**config.mk**
```make
export PLATFORM = ihp-sg13g2
export DESIGN_NAME = fx2_fifo_sched
export DESIGN_NICKNAME = d
export VERILOG_FILES = /design/src/rtl/fx2_fifo_sched.sv
export SDC_FILE = /design/constraint.sdc
export NUM_CORES = 1
export LEC_CHECK = 0
export BUFFER_PORTS_ARGS = -buffer_cell sg13g2_buf_2
export CAP_MARGIN = 20
export CELL_PAD_IN_SITES_DETAIL_PLACEMENT = 0
export CELL_PAD_IN_SITES_GLOBAL_PLACEMENT = 1
export CORE_MARGIN = 20
export CORE_UTILIZATION = 23
export DETAILED_ROUTE_END_ITERATION = 7
export PLACE_DENSITY_LB_ADDON = 0.1
export SYNTH_ARGS = -nofsm -noshare
export SYNTH_HDL_FRONTEND = slang
export SYNTH_SLANG_ARGS = --single-unit
```
**constraint.sdc**
```tcl
create_clock -name clk -period 3 [get_ports clk]
set_input_delay 0.3 -clock clk [delete_from_list [all_inputs] [get_ports clk]]
set_output_delay 0.3 -clock clk [all_outputs]
set_load 0.01 [all_outputs]
```
**src/rtl/fx2_fifo_sched.sv**
```systemverilog
// Shares the FX2LP synchronous slave-FIFO bus between the EP2 OUT stream (rx) and the EP6 IN stream (tx).
// Optional idle partial-packet flush is enabled by defining FX2_IDLE_PKTEND_EN.
//
// state      | meaning
// S_IDLE     | bus parked, arbitrate between rd_req and wr_req
// S_RD_SETUP | FIFOADR=EP2, SLOE low, one cycle before the first SLRD
// S_RD       | read burst, SLRD gated by flaga & rx_ready
// S_WR_SETUP | FIFOADR=EP6, FD driven, bus turnaround cycle
// S_WR       | write burst, SLWR gated by flagd & tx_valid
// S_PKTEND   | one-cycle PKTEND strobe to commit a short packet
module fx2_fifo_sched #(
  parameter int BURST_MAX   = 64,
  parameter int PKT_SIZE    = 512,
  parameter int TIMEOUT_CYC = 4096
) (
  input  logic       clk,
  input  logic       rst,
  input  logic       flaga,
  input  logic       flagd,
  input  logic [7:0] fdata_i,
  output logic [7:0] fdata_o,
  output logic       fdata_oe,
  output logic [1:0] faddr,
  output logic       sloe,
  output logic       slrd,
  output logic       slwr,
  output logic       pkt_end,
  input  logic [7:0] tx_data,
  input  logic       tx_valid,
  input  logic       tx_last,
  output logic       tx_ready,
  output logic [7:0] rx_data,
  output logic       rx_valid,
  input  logic       rx_ready,
  output logic       busy
);

  localparam int BW = $clog2(BURST_MAX + 1);
  localparam int PW = $clog2(PKT_SIZE);

  if ((PKT_SIZE < 2) || ((PKT_SIZE & (PKT_SIZE - 1)) != 0) || (BURST_MAX < 1) || (TIMEOUT_CYC < 1))
  begin : g_bad_param
    $error("fx2_fifo_sched: invalid parameter set");
  end

  typedef enum logic [2:0] {
    S_IDLE, S_RD_SETUP, S_RD, S_WR_SETUP, S_WR, S_PKTEND
  } state_t;

  state_t        state_q, state_d;
  logic [BW-1:0] burst_q, burst_d;
  logic [PW-1:0] pkt_cnt_q, pkt_cnt_d;
  logic          prio_wr_q, prio_wr_d;
  logic          sloe_q, fdata_oe_q, pkt_end_q, busy_q;
  logic [1:0]    faddr_q;

  logic rd_req, wr_req, rd_xfer, wr_xfer, burst_last, pkt_last;

`ifdef FX2_IDLE_PKTEND_EN
  localparam int TW = $clog2(TIMEOUT_CYC + 1);
  logic [TW-1:0] idle_cnt_q, idle_cnt_d;
  logic          flush_q, flush_d, flush_due;
  assign flush_due = (idle_cnt_q == TW'(TIMEOUT_CYC));
`endif

  assign rd_req     = flaga & rx_ready;
  assign wr_req     = flagd & tx_valid;
  assign rd_xfer    = (state_q == S_RD) & rd_req;
  assign wr_xfer    = (state_q == S_WR) & wr_req;
  assign burst_last = (burst_q == BW'(BURST_MAX - 1));
  assign pkt_last   = (pkt_cnt_q == PW'(PKT_SIZE - 1));

  // Strobes are decoded from registered state plus live flags so a flag
  // dropping in the strobe cycle suppresses that transfer.
  assign slrd     = ~rd_xfer;
  assign slwr     = ~wr_xfer;
  assign tx_ready = wr_xfer;
  assign rx_valid = (state_q == S_RD) & flaga;
  assign rx_data  = fdata_i;
  assign fdata_o  = (state_q == S_WR) ? tx_data : 8'h00;

  assign sloe     = sloe_q;
  assign fdata_oe = fdata_oe_q;
  assign faddr    = faddr_q;
  assign pkt_end  = pkt_end_q;
  assign busy     = busy_q;

  always_comb begin
    state_d   = state_q;
    burst_d   = burst_q;
    pkt_cnt_d = pkt_cnt_q;
    prio_wr_d = prio_wr_q;
`ifdef FX2_IDLE_PKTEND_EN
    flush_d   = flush_q;
`endif
    case (state_q)
      S_IDLE: begin
`ifdef FX2_IDLE_PKTEND_EN
        if (flush_due) begin
          state_d = S_WR_SETUP;
          flush_d = 1'b1;
        end else
`endif
        if (rd_req && (!wr_req || !prio_wr_q)) begin
          state_d   = S_RD_SETUP;
          prio_wr_d = 1'b1;
        end else if (wr_req) begin
          state_d   = S_WR_SETUP;
          prio_wr_d = 1'b0;
        end
      end
      S_RD_SETUP: state_d = S_RD;
      S_RD: begin
        if (!rd_req) begin
          state_d = S_IDLE;
        end else begin
          burst_d = burst_q + BW'(1);
          if (burst_last) state_d = S_IDLE;
        end
      end
      S_WR_SETUP: begin
`ifdef FX2_IDLE_PKTEND_EN
        state_d = flush_q ? S_PKTEND : S_WR;
`else
        state_d = S_WR;
`endif
      end
      S_WR: begin
        if (!wr_req) begin
          state_d = S_IDLE;
        end else begin
          burst_d   = burst_q + BW'(1);
          pkt_cnt_d = pkt_last ? '0 : pkt_cnt_q + PW'(1);
          // A last byte landing on the packet boundary is auto-committed by the FX2.
          if (tx_last)         state_d = pkt_last ? S_IDLE : S_PKTEND;
          else if (burst_last) state_d = S_IDLE;
        end
      end
      S_PKTEND: begin
        pkt_cnt_d = '0;
        state_d   = S_IDLE;
`ifdef FX2_IDLE_PKTEND_EN
        flush_d   = 1'b0;
`endif
      end
      default: state_d = S_IDLE;
    endcase
    if ((state_d == S_IDLE) && (state_q != S_IDLE)) burst_d = '0;
  end

`ifdef FX2_IDLE_PKTEND_EN
  always_comb begin
    idle_cnt_d = idle_cnt_q;
    if (wr_xfer || (pkt_cnt_q == '0) || flush_q) idle_cnt_d = '0;
    else if (!flush_due)                         idle_cnt_d = idle_cnt_q + TW'(1);
  end
`endif

  always_ff @(posedge clk or posedge rst) begin
    if (rst) begin
      state_q    <= S_IDLE;
      burst_q    <= '0;
      pkt_cnt_q  <= '0;
      prio_wr_q  <= 1'b0;
      sloe_q     <= 1'b1;
      fdata_oe_q <= 1'b0;
      faddr_q    <= 2'b00;
      pkt_end_q  <= 1'b1;
      busy_q     <= 1'b0;
`ifdef FX2_IDLE_PKTEND_EN
      idle_cnt_q <= '0;
      flush_q    <= 1'b0;
`endif
    end else begin
      state_q    <= state_d;
      burst_q    <= burst_d;
      pkt_cnt_q  <= pkt_cnt_d;
      prio_wr_q  <= prio_wr_d;
      sloe_q     <= !((state_d == S_RD_SETUP) || (state_d == S_RD));
      fdata_oe_q <= (state_d == S_WR_SETUP) || (state_d == S_WR) || (state_d == S_PKTEND);
      faddr_q    <= ((state_d == S_WR_SETUP) || (state_d == S_WR) || (state_d == S_PKTEND))
                    ? 2'b10 : 2'b00;
      pkt_end_q  <= (state_d != S_PKTEND);
      busy_q     <= (state_d != S_IDLE);
`ifdef FX2_IDLE_PKTEND_EN
      idle_cnt_q <= idle_cnt_d;
      flush_q    <= flush_d;
`endif
    end
  end

endmodule
```
**ihp-sg13g2_excerpts/config.mk**
```make
# Some lines of ihp-sg13g2/config.mk
# The design's config.mk overrides what is set with ?=.
export DONT_USE_CELLS += \
sg13g2_lgcp_1 \
sg13g2_sighold \
sg13g2_slgcp_1 \
sg13g2_dfrbp_2
export IO_PLACER_V ?= Metal2
export IO_PLACER_H ?= Metal3
export MIN_ROUTING_LAYER    ?= Metal2
export MAX_ROUTING_LAYER    ?= Metal5
```
**ihp-sg13g2_excerpts/tech.lef**
```lef
# Some lines of ihp-sg13g2/lef/sg13g2_tech.lef
LAYER Metal2
  TYPE ROUTING ;
  DIRECTION VERTICAL ;
  PITCH 0.48 ;
  WIDTH 0.20 ;
END Metal2
LAYER Metal3
  TYPE ROUTING ;
  DIRECTION HORIZONTAL ;
  PITCH 0.42 ;
  WIDTH 0.20 ;
END Metal3
LAYER Metal4
  TYPE ROUTING ;
  DIRECTION VERTICAL ;
  PITCH 0.48 ;
  WIDTH 0.20 ;
END Metal4
LAYER Metal5
  TYPE ROUTING ;
  DIRECTION HORIZONTAL ;
  PITCH 0.42 ;
  WIDTH 0.20 ;
END Metal5
# Some lines of ihp-sg13g2/lef/sg13g2_stdcell.lef
SITE CoreSite
  CLASS CORE ;
  SIZE 0.48 BY 3.78 ;
END CoreSite
```
**ihp-sg13g2_excerpts/setRC.tcl**
```tcl
# Some lines of ihp-sg13g2/setRC.tcl
# Resistance in kohm and capacitance in pF, per um of wire. Final timing uses extracted values instead.
set_layer_rc -layer Metal2 -resistance 2.53519E-03 -capacitance 1.69121E-04
set_layer_rc -layer Metal3 -resistance 1.54329E-03 -capacitance 1.82832E-04
set_layer_rc -layer Metal4 -resistance 6.31424E-04 -capacitance 1.66454E-04
set_layer_rc -layer Metal5 -resistance 6.84051E-04 -capacitance 8.57431E-05
set_wire_rc -signal -resistance 2.07259E-03 -capacitance 1.73072E-04
set_wire_rc -clock -resistance 2.48603E-03 -capacitance 1.44812E-04
```
**ihp-sg13g2_excerpts/cells.lib**
```liberty
/* An excerpt, not the whole library; the values are those that the flow read. It holds, for a
   selection of cell families, the type with the most instances after synthesis of run 1. Some cells
   of the worst setup path after layout of run 1 are included. Some of that path's arcs have their
   delay table, with only the index points near the path's slews and loads. Of an arc's conditions,
   only those that set its delay on the path are kept. Everything else is left out. */
/* ihp-sg13g2/lib/sg13g2_stdcell_typ_1p20V_25C.lib */
library (sg13g2_stdcell_typ_1p20V_25C) {
  delay_model : table_lookup;
  capacitive_load_unit (1,pf);
  leakage_power_unit : "1pW";
  time_unit : "1ns";
  voltage_unit : "1V";
  nom_temperature : 25;
  nom_voltage : 1.2;
  operating_conditions (sg13g2_stdcell_typ_1p20V_25C) {
    process : 1;
    temperature : 25;
    voltage : 1.2;
  }
  lu_table_template (TIMING_DELAY_7x7ds1) {
    variable_1 : input_net_transition;
    variable_2 : total_output_net_capacitance;
  }
  cell (sg13g2_a221oi_1) {
    area : 14.5152;
    pin (Y) {
      direction : "output";
      function : "!((A1*A2)+(B1*B2)+C1)";
      timing () {
        related_pin : "B1";
        timing_sense : negative_unate;
        timing_type : combinational;
        when : "(A1 * !A2 * B2 * !C1)";
        cell_rise (TIMING_DELAY_7x7ds1) {
          index_1 ("0.0186, 0.0966");
          index_2 ("0.0234, 0.039");
          values ( \
            "0.296232, 0.433787", \
            "0.32595, 0.464102" \
          );
        }
      }
    }
    pin (A1) {
      direction : "input";
      capacitance : 0.00296655;
      rise_capacitance : 0.00294125;
      fall_capacitance : 0.00299185;
    }
    pin (A2) {
      direction : "input";
      capacitance : 0.00300247;
      rise_capacitance : 0.00305076;
      fall_capacitance : 0.00295419;
    }
    pin (B1) {
      direction : "input";
      capacitance : 0.00292453;
      rise_capacitance : 0.00291621;
      fall_capacitance : 0.00293285;
    }
    pin (B2) {
      direction : "input";
      capacitance : 0.00302059;
      rise_capacitance : 0.00308525;
      fall_capacitance : 0.00295594;
    }
    pin (C1) {
      direction : "input";
      capacitance : 0.0028559;
      rise_capacitance : 0.00293337;
      fall_capacitance : 0.00277843;
    }
  }
  cell (sg13g2_and2_1) {
    area : 9.072;
    cell_leakage_power : 137.61;
    pin (X) {
      direction : "output";
      function : "(A*B)";
      timing () {
        related_pin : "A";
        timing_sense : positive_unate;
        timing_type : combinational;
        cell_rise (TIMING_DELAY_7x7ds1) {
          index_1 ("0.3294, 0.6408");
          index_2 ("0.0234, 0.039, 0.0648, 0.108");
          values ( \
            "0.222967, 0.266575, 0.337999, 0.457728", \
            "0.270038, 0.31354, 0.384691, 0.503639" \
          );
        }
      }
    }
    pin (A) {
      direction : "input";
      capacitance : 0.00254256;
      rise_capacitance : 0.00254437;
      fall_capacitance : 0.00254074;
    }
    pin (B) {
      direction : "input";
      capacitance : 0.00253612;
      rise_capacitance : 0.0025895;
      fall_capacitance : 0.00248274;
    }
  }
  cell (sg13g2_dfrbpq_1) {
    area : 48.9888;
    cell_leakage_power : 510.516;
    pin (Q) {
      direction : "output";
      function : "IQ";
      timing () {
        related_pin : "CLK";
        timing_sense : non_unate;
        timing_type : rising_edge;
        cell_rise (TIMING_DELAY_7x7ds1) {
          index_1 ("0.0186, 0.0966, 0.174");
          index_2 ("0.001, 0.0234");
          values ( \
            "0.156312, 0.221556", \
            "0.193883, 0.259702", \
            "0.219552, 0.28525" \
          );
        }
      }
    }
    pin (CLK) {
      direction : "input";
      capacitance : 0.00276968;
      rise_capacitance : 0.00296935;
      fall_capacitance : 0.00253673;
    }
    pin (D) {
      direction : "input";
      capacitance : 0.00141962;
      rise_capacitance : 0.00140953;
      fall_capacitance : 0.00142972;
    }
    pin (RESET_B) {
      direction : "input";
      capacitance : 0.00508666;
      rise_capacitance : 0.00509659;
      fall_capacitance : 0.00507838;
    }
    ff (IQ,IQN) {
      clear : "RESET_B'";
      clocked_on : "CLK";
      next_state : "D";
    }
  }
  cell (sg13g2_nand2_1) {
    area : 7.2576;
    cell_leakage_power : 81.2456;
    pin (Y) {
      direction : "output";
      function : "!(A*B)";
    }
    pin (A) {
      direction : "input";
      capacitance : 0.00288593;
      rise_capacitance : 0.00292764;
      fall_capacitance : 0.00284422;
    }
    pin (B) {
      direction : "input";
      capacitance : 0.00297812;
      rise_capacitance : 0.00309603;
      fall_capacitance : 0.0028602;
    }
  }
  cell (sg13g2_nand4_1) {
    area : 10.8864;
    pin (Y) {
      direction : "output";
      function : "!(A*B*C*D)";
      timing () {
        related_pin : "B";
        timing_sense : negative_unate;
        timing_type : combinational;
        cell_fall (TIMING_DELAY_7x7ds1) {
          index_1 ("0.0186, 0.0966");
          index_2 ("0.001, 0.0234");
          values ( \
            "0.0712232, 0.249198", \
            "0.0971045, 0.281225" \
          );
        }
      }
    }
    pin (A) {
      direction : "input";
      capacitance : 0.00287103;
      rise_capacitance : 0.00290247;
      fall_capacitance : 0.00283958;
    }
    pin (B) {
      direction : "input";
      capacitance : 0.00301034;
      rise_capacitance : 0.00310698;
      fall_capacitance : 0.00291369;
    }
    pin (C) {
      direction : "input";
      capacitance : 0.00302907;
      rise_capacitance : 0.00313842;
      fall_capacitance : 0.00291972;
    }
    pin (D) {
      direction : "input";
      capacitance : 0.00299934;
      rise_capacitance : 0.00312127;
      fall_capacitance : 0.00287742;
    }
  }
  cell (sg13g2_nor2_1) {
    area : 7.2576;
    cell_leakage_power : 82.9235;
    pin (Y) {
      direction : "output";
      function : "!(A+B)";
    }
    pin (A) {
      direction : "input";
      capacitance : 0.00304068;
      rise_capacitance : 0.00301218;
      fall_capacitance : 0.00306918;
    }
    pin (B) {
      direction : "input";
      capacitance : 0.00291906;
      rise_capacitance : 0.00299277;
      fall_capacitance : 0.00284534;
    }
  }
  cell (sg13g2_or3_1) {
    area : 12.7008;
    pin (X) {
      direction : "output";
      function : "(A+B+C)";
      timing () {
        related_pin : "B";
        timing_sense : positive_unate;
        timing_type : combinational;
        cell_fall (TIMING_DELAY_7x7ds1) {
          index_1 ("0.0966, 0.174, 0.3294");
          index_2 ("0.001, 0.0234");
          values ( \
            "0.156272, 0.231527", \
            "0.177169, 0.254006", \
            "0.209146, 0.28931" \
          );
        }
      }
    }
    pin (A) {
      direction : "input";
      capacitance : 0.00259423;
      rise_capacitance : 0.00260481;
      fall_capacitance : 0.00258366;
    }
    pin (B) {
      direction : "input";
      capacitance : 0.00252763;
      rise_capacitance : 0.00256438;
      fall_capacitance : 0.00249088;
    }
    pin (C) {
      direction : "input";
      capacitance : 0.00240308;
      rise_capacitance : 0.00249939;
      fall_capacitance : 0.00230678;
    }
  }
  cell (sg13g2_xor2_1) {
    area : 14.5152;
    cell_leakage_power : 184.817;
    pin (X) {
      direction : "output";
      function : "(A^B)";
    }
    pin (A) {
      direction : "input";
      capacitance : 0.00574527;
      rise_capacitance : 0.00581365;
      fall_capacitance : 0.00567688;
    }
    pin (B) {
      direction : "input";
      capacitance : 0.00513561;
      rise_capacitance : 0.00521677;
      fall_capacitance : 0.00505445;
    }
  }
}
```
# Use of the excerpt's cells after synthesis of run 1
# synth_cell_usage
cell	n	total_area_um2
dfrbpq_1	24	1175.7
nand2_1	14	101.6
nor2_1	13	94.3
xor2_1	11	159.7
and2_1	11	99.8
a221oi_1	3	43.5
nand4_1	3	32.7
or3_1	1	12.7
types not in the excerpt (24)	67	684.0
total	147	2404.0

# Slew, load and delay along the final worst setup path of run 1
# Loads are pin plus wire capacitance. Wire resistance can move a delay away from a plain table lookup.
# layout_path_start
kind	reg-to-reg
launch_clock_arrival_ns	0.1880
# layout_path_arcs
cell	pins	edge_in_out	input_wire_delay_ns	input_transition_ns	fanout	load_pF	arc_delay_ns	out_arrival_ns
dfrbpq_1	CLK to Q	rise to rise	0.0000	0.0444	4	0.0184	0.2194	0.4074
nand4_1	B to Y	rise to fall	0.0001	0.0823	2	0.0067	0.1386	0.5461
or3_1	B to X	fall to fall	0.0000	0.1184	4	0.0192	0.2236	0.7697
a221oi_1	B1 to Y	fall to rise	0.0003	0.0855	5	0.0252	0.3378	1.1079
and2_1	A to X	rise to rise	0.0003	0.3673	6	0.0450	0.2882	1.3964
nor2_2	A to Y	rise to fall	0.0009	0.1902	1	0.0042	0.0735	1.4707
# layout_path_end
arrival_time_ns	1.4708
required_ns	3.0697
setup_slack_ns	1.5990

==> metrics, run 1 <==
largest net degree at the start of global routing=9; Hold-fix buffers, CTS=0; most common cell after layout, fill and taps aside=buf_2; Synth Net Count=170; via count=1,009; overall routing resource usage=0.0330; Slew Limit Fails=0; grt ovf=0; drt pass-1 iters=4; sequential power share=0.638; Die ar.=20,200 um^2; sw frac=0.237; worst r2r src=burst_q[3]$_DFFE_PP0P_; routability cong.=0.482; antenna-violating nets left=0; worst-path fanout max=6; synth top area cells=dfrbpq_1 49%, xor2_1 6.6%, nand2_1 4.2%, and2_1 4.2%, nor2_1 3.9%; Clock Latency Late Sink=0.19 ns; die width=142 um; first-pass GRT wire length=7200 um; post-cts sizing count=0; FP Rows=26; hold-critical path depth=1; setup bufs post-CTS=0; leading cell types in the layout, fill and taps excluded=31 x buf_2, 24 x dfrbpq_1, 14 x nand2_1; initial drt markers=53; status=completed; synth warn=1; Worst-Margin Slew=0.367 ns; initial antenna violation count=0; register area share after synthesis=0.489; CTS tree=built; CTS buffer count=5; synth-to-layout area growth=11.5%; PortBufs=31; core area=10,000 um^2; Int Pwr=0.000668 W; Syn Inst Count=147; flop-to-flop setup slack=1.60 ns; Die Y-Extent=142 um; hold path endpoint=prio_wr_q$_DFFE_PP0P_; CP Launch Type=flip-flop; Final nets=201; crit path capture type=flip-flop; top-area cell type share of the netlist area=0.489; DRC violations left=0; Clock power frac=0.145; clk buf depth=2; ys flop type=dfrbpq_1; Synth Area per Inst=16.4 um^2; Well Taps=0; Worst Skew=0.00178 ns; max-fanout violation count=0; Clock transition at path regs=0.04 ns; switching power total=0.000208 W; RSZ-0062 raised after global routing=no; mapped cell area=2400 um^2; HP Class=flip-flop to flip-flop; Synth Register Bits=24; utilization after layout=0.268; LEAKAGE=465 nW; largest area contributor in the netlist=dfrbpq_1; Tmin final=1.40 ns; Fin. Hold Viols=0; Starting Density=0.240; Final setup viols=0; share of cells above drive strength 1=0.278; total clock sinks=24; Hold Crit Start=prio_wr_q$_DFFE_PP0P_; pwr dens=327 nW/um^2; Peak VDD IR=0.00161 V; CP Class=flip-flop to flip-flop; part of the power in combinational logic=0.216; Max-Cap Viols=0; Arr. time, crit path=1.47 ns; Yosys cell types=32; Max-slew headroom=0.853; DR vias/cell=5.73; number of global-route vias before repair=1,120; ANT cells=0; Crit. Startpoint=burst_q[3]$_DFFE_PP0P_; total routed wirelength=4620 um; mean routed wirelength per cell=26.2 um; TNS Setup=0 ns; H-tree depth=2; num ports=49; Final Cycle Share=0.467; Peak Freq=0.714 GHz; Reg2Reg Capture Point=burst_q[5]$_DFFE_PP0P_; cells on worst reg2reg path=5; CTS root buf=buf_4; Detailed Place HPWL=3820 um; Worst EP required=3.07 ns
how the worst max path moves through the flow:
stage	end	slack, ns	cells past startpoint
5_1_grt	burst_q[5]$_DFFE_PP0P_	1.47	5
3_5_place_dp	burst_q[5]$_DFFE_PP0P_	1.61	5
3_3_place_gp	burst_q[0]$_DFFE_PP0P_	1.59	6
6_report	burst_q[5]$_DFFE_PP0P_	1.60	5
4_1_cts	burst_q[5]$_DFFE_PP0P_	1.59	5
2_1_floorplan	burst_q[2]$_DFFE_PP0P_	1.87	6
power groups by stage:
stage | logic [W] | clock network [W] | registers, W
6_report | 0.000190 | 0.000127 | 0.000559
5_1_grt | 0.000215 | 0.000146 | 0.000564
4_1_cts | 0.000196 | 0.000134 | 0.000559
3_5_place_dp | 0.000195 | 0 | 0.000565
3_3_place_gp | 0.000197 | 0 | 0.000565
2_1_floorplan | 0.000157 | 0 | 0.000554
worst max-delay path, cell delays in order, from the launching register on:
cell      delay [ns]
dfrbpq_1        0.22
nand4_1         0.14
or3_1           0.22
a221oi_1        0.34
and2_1          0.29
nor2_2          0.07
layer usage:
layer	GRT usage	routed length [um]
Metal3	0.0571	2240
Metal2	0.0770	2360
Metal4	0	14
Metal5	0	0
synth_stat cells, types with 3 or more instances:
cell      number
dfrbpq_1      24
nand2_1       14
nor2_1        13
and2_1        11
xor2_1        11
buf_1         10
inv_1          9
nor2_2         7
nand3_1        5
a21oi_1        4
nor2b_1        4
xnor2_1        4
a221oi_1       3
and3_1         3
nand4_1        3
sequential cells by signal, indices dropped and copies added, names as in the netlist:
register   count
burst_q        7
busy           1
faddr          1
pkt_cnt_q      9
pkt_end        1
prio_wr_q      1
sloe           1
state_q        3
through the flow:
stage / power (W) / hold slack [ns] / worst slack, ns / instances / area [um^2]
after floorplan: 0.000711 / 0.262 / 1.87 / 147 / 2400
after global placement: 0.000762 / 0.277 / 1.59 / 171 / 2610
after detailed placement: 0.000760 / 0.290 / 1.61 / 171 / 2610
after CTS: 0.000889 / 0.303 / 1.59 / 176 / 2680
after global routing: 0.000925 / 0.314 / 1.47 / 176 / 2680
final: 0.000876 / 0.303 / 1.60 / 176 / 2680
kinds of logic (layout without fill, tap and decap cells):
family	after synthesis	in the layout	synth area share
buf+inv	22	51	0.0702
xor+xnor	15	15	0.0906
other cells	1	1	0.00302
simple gates	73	73	0.292
flops	24	24	0.489
compound gates	12	12	0.0551
area by class of cell:
type	instances	area [um^2]
Tie cell	1	7.26
Inverter	9	49.0
Timing Repair Buffer	37	325
Fill cell	698	7320
Clock buffer	5	72.6
Multi-Input combinational cell	100	1050
Sequential cell	24	1180
No activity file was read; power rests on OpenSTA's default activity.
==> inputs of run 2 (changes only) <==
--- a/config.mk
+++ b/config.mk
@@ -5,6 +5,7 @@
 export SDC_FILE = /design/constraint.sdc
 export NUM_CORES = 1
 export LEC_CHECK = 0
+export ABC_AREA = 1
 export BUFFER_PORTS_ARGS = -buffer_cell sg13g2_buf_2
 export CAP_MARGIN = 20
 export CELL_PAD_IN_SITES_DETAIL_PLACEMENT = 0
==> constraint.sdc (replaced) <==
create_clock -name clk -period 1.1 [get_ports clk]
set_input_delay 0.11 -clock clk [delete_from_list [all_inputs] [get_ports clk]]
set_output_delay 0.11 -clock clk [all_outputs]
set_load 0.01 [all_outputs]
==> run 2 against run 1 <==
The run now ends with setup timing unresolved. Synthesized cell count is 14% higher. Non-clock buffer count is 64 higher. Clock power grew to 2.8 times the previous value. Global-route usage is 0.40 points higher. Synthesized area is 1.1% lower. Die area is 0.76% lower.
==> metrics, run 2 <==
Syn Inst Count=167 (+14%); CTS tree=built; H-tree depth=2 (unchanged); ys flop type=dfrbpq_1; drt pass-1 iters=4 (unchanged); Tmin final=1.11 ns (-0.293 ns); most common cell after layout, fill and taps aside=buf_1; Top Registers=pkt_cnt_q: 9 flops, burst_q: 7 flops, state_q: 3 flops; CTS buffer count=5 (unchanged); CP Launch Type=flip-flop; Die ar.=20,100 um^2 (-0.76%); clk buf depth=2 (unchanged); Worst-Margin Slew=0.248 ns (-0.119 ns); top cells by count, synth=24 x dfrbpq_1, 23 x nand2_1, 22 x nor2b_1; flop-to-flop setup slack=-0.008 ns (-1.61 ns); mean routed wirelength per cell=19.7 um (-25%); synth-to-layout area growth=41.2%; Detailed Place HPWL=4080 um (+6.8%); most frequent cell after synthesis=dfrbpq_1; leading cell types in the layout, fill and taps excluded=59 x buf_1, 38 x buf_2, 18 x nor2b_1, 18 x dfrbpq_1, 15 x nand3_1; failing checks=setup timing; total routed wirelength=5190 um (+12%); initial drt markers=39 (-26%); register area share after synthesis=0.494 (+0.00521); Yosys cell types=20 (-38%); PortBufs=31 (unchanged); status=finished, violations left; max-fanout violation count=0 (unchanged); hold-critical path depth=0 (-1); largest net degree at the start of global routing=9 (unchanged); initial antenna violation count=0 (unchanged); pwr dens=833 nW/um^2 (+150%); Area after DPL=2950 um^2 (+13%); total clock sinks=24 (unchanged); DR vias/cell=4.76 (-17%); HP Class=primary input to output port; share of cells above drive strength 1=0.365 (+0.0866); Final setup viols=2 (+2); slowest cell on the critical path=dfrbpq_2; via count=1,252 (+24%); Final Cycle Share=1.01 (+0.540); Final WS setup=-0.00798 ns (-1.61 ns); Starting Density=0.239 (-0.00141); CP peak stage delay=0.22 ns (-0.12 ns); die width=142 um (-0.38%); Peak VDD IR=0.00578 V (+260%); pre-CTS setup slack=-0.0374 ns (-1.64 ns); cells on worst reg2reg path=10 (+5); Largest register FFs=9 (unchanged); Well Taps=0 (unchanged); Synth Area per Inst=14.2 um^2 (-13%); Largest Register=pkt_cnt_q; CTS root buf=buf_4; post-route cell area=3360 um^2 (+25%); antenna-violating nets left=0 (unchanged); grt ovf=0 (unchanged); mapped cell area=2380 um^2 (-1.1%); Arr. time, crit path=1.18 ns (-0.29 ns); num ports=49 (unchanged); DRC violations left=0 (unchanged); Max-slew headroom=0.901 (+0.0474); Worst EP required=1.17 ns (-1.90 ns); Synth Register Bits=24 (unchanged); Worst Skew=0.00522 ns (+0.00344 ns); Clock transition at path regs=0.04 ns (about the same); crit path capture type=flip-flop; synth top area cells=dfrbpq_1 49%, nor2b_1 8.4%, nand2_1 7.0%, nand3_1 5.7%, nor2_1 4.9%; RSZ-0062 raised after global routing=yes; CP bufs+invs=3 (+3); number of global-route vias before repair=1,289 (+15%); Final nets=288 (+43%); LEAKAGE=423 nW (-9.0%); Hold-fix buffers, CTS=0 (unchanged); ANT cells=0 (unchanged); cell family with most CP delay=simple AND/OR/NAND/NOR gates; Clock Latency Late Sink=0.19 ns (about the same); core area=9950 um^2 (-0.47%); Slew Limit Fails=0 (unchanged); routability cong.=0.586 (+22%); FP Rows=26 (unchanged); overall routing resource usage=0.0370 (+0.00405); Max-Cap Viols=0 (unchanged); first-pass GRT wire length=8120 um (+13%); worst-path fanout max=4 (-2); Peak Freq=0.903 GHz (+26%); CP dominant cell by count=nor2_2; Fin. Hold Viols=0 (unchanged); largest area contributor in the netlist=dfrbpq_1; synth warn=1 (unchanged); stages on the worst setup path=10 (+5); Die Y-Extent=142 um (-0.38%); top-area cell type share of the netlist area=0.494 (+0.00521); CP Class=flip-flop to flip-flop; Synth Net Count=190 (+12%); worst path cell trace=nor3_2, inv_4, nor2_2, inv_4, nor2_2, inv_2, nor2_2, and2_1, nor2_2, nor3_2
-- run 2: changes by cell type after synthesis, sizes merged, moves of 4 or more --
cell | before | now
inv | 9 | 24
nand2 | 14 | 24
nor2b | 4 | 22
nand3 | 5 | 15
and3 | 4 | 0
and2 | 11 | 2
nor3 | 2 | 8
xor2 | 11 | 2
-- run 2: final timing paths --
| kind | startpoint | end |
|---|---|---|
| min in group asynchronous | rst | pkt_cnt_q[7]$_DFFE_PP0P_ |
| worst max-delay path | state_q[0]$_DFF_PP0_ | pkt_cnt_q[5]$_DFFE_PP0P_ |
| worst min register to register | pkt_cnt_q[8]$_DFFE_PP0P_ | pkt_cnt_q[8]$_DFFE_PP0P_ |
| max in group asynchronous | rst | pkt_cnt_q[4]$_DFFE_PP0P_ |
| worst min-delay path | fdata_i[1] | rx_data[1] |
| worst max register to register | state_q[0]$_DFF_PP0_ | pkt_cnt_q[5]$_DFFE_PP0P_ |
-- run 2: final cells by class --
class                   instances  area [um^2]
tie cells                       1         7.26
flip-flops and latches         24         1190
multi-input cells             108         1070
inverters                      24          163
repair buffers                101          858
fillers                       696         6600
clock buffers                   5         72.6
-- run 2: kinds of logic after synthesis --
logic type,synth area share
xor gates and xnor gates,0.0305
other,0.00305
AOI/OAI and AO/OA,0.0381
DFF,0.494
buffers and inverters,0.0938
and+or+nand+nor,0.340
-- run 2: worst reg2reg max path: cells and delay by family (launching register included) --
kind	cells	stage delay (ns)
flops	1	0.22
buf+inv	3	0.14
simple gates	7	0.62
-- run 2: where the power goes --
part | switching (W) | internal (W)
logic | 0.000435 | 0.000441
clock network | 0.000183 | 0.000168
registers | 0.0000764 | 0.00149
total | 0.000694 | 0.00210
-- run 2: routing by layer --
metal	wire, um	global-route usage	vias up
Metal3	2250	0.0597	11
Metal2	2910	0.0916	519
Metal5	0	0	-
Metal1	-	-	722
Metal4	26	0.000710	0
-- run 2: repair_timing --
action                                  4_1_cts  5_1_grt
setup buffers                                12       14
gates resized for setup                      12       36
endpoints found under the setup margin       11       21
hold endpoints to repair                      0        0
pin swaps                                     9       15
-- run 2: metrics by stage --
stage / util / hold WS (ns) / TNS (ns) / total power, W / std cells
6_report: 0.337 / 0.220 / -0.00935 / 0.00280 / 263
5_1_grt: 0.337 / 0.220 / -1.03 / 0.00296 / 263
4_1_cts: 0.316 / 0.220 / -0.0993 / 0.00275 / 252
3_5_place_dp: 0.296 / 0.220 / -0.308 / 0.00234 / 235
3_3_place_gp: 0.296 / 0.220 / -0.309 / 0.00233 / 235
2_1_floorplan: - / 0.262 / 0 / 0.00197 / 167
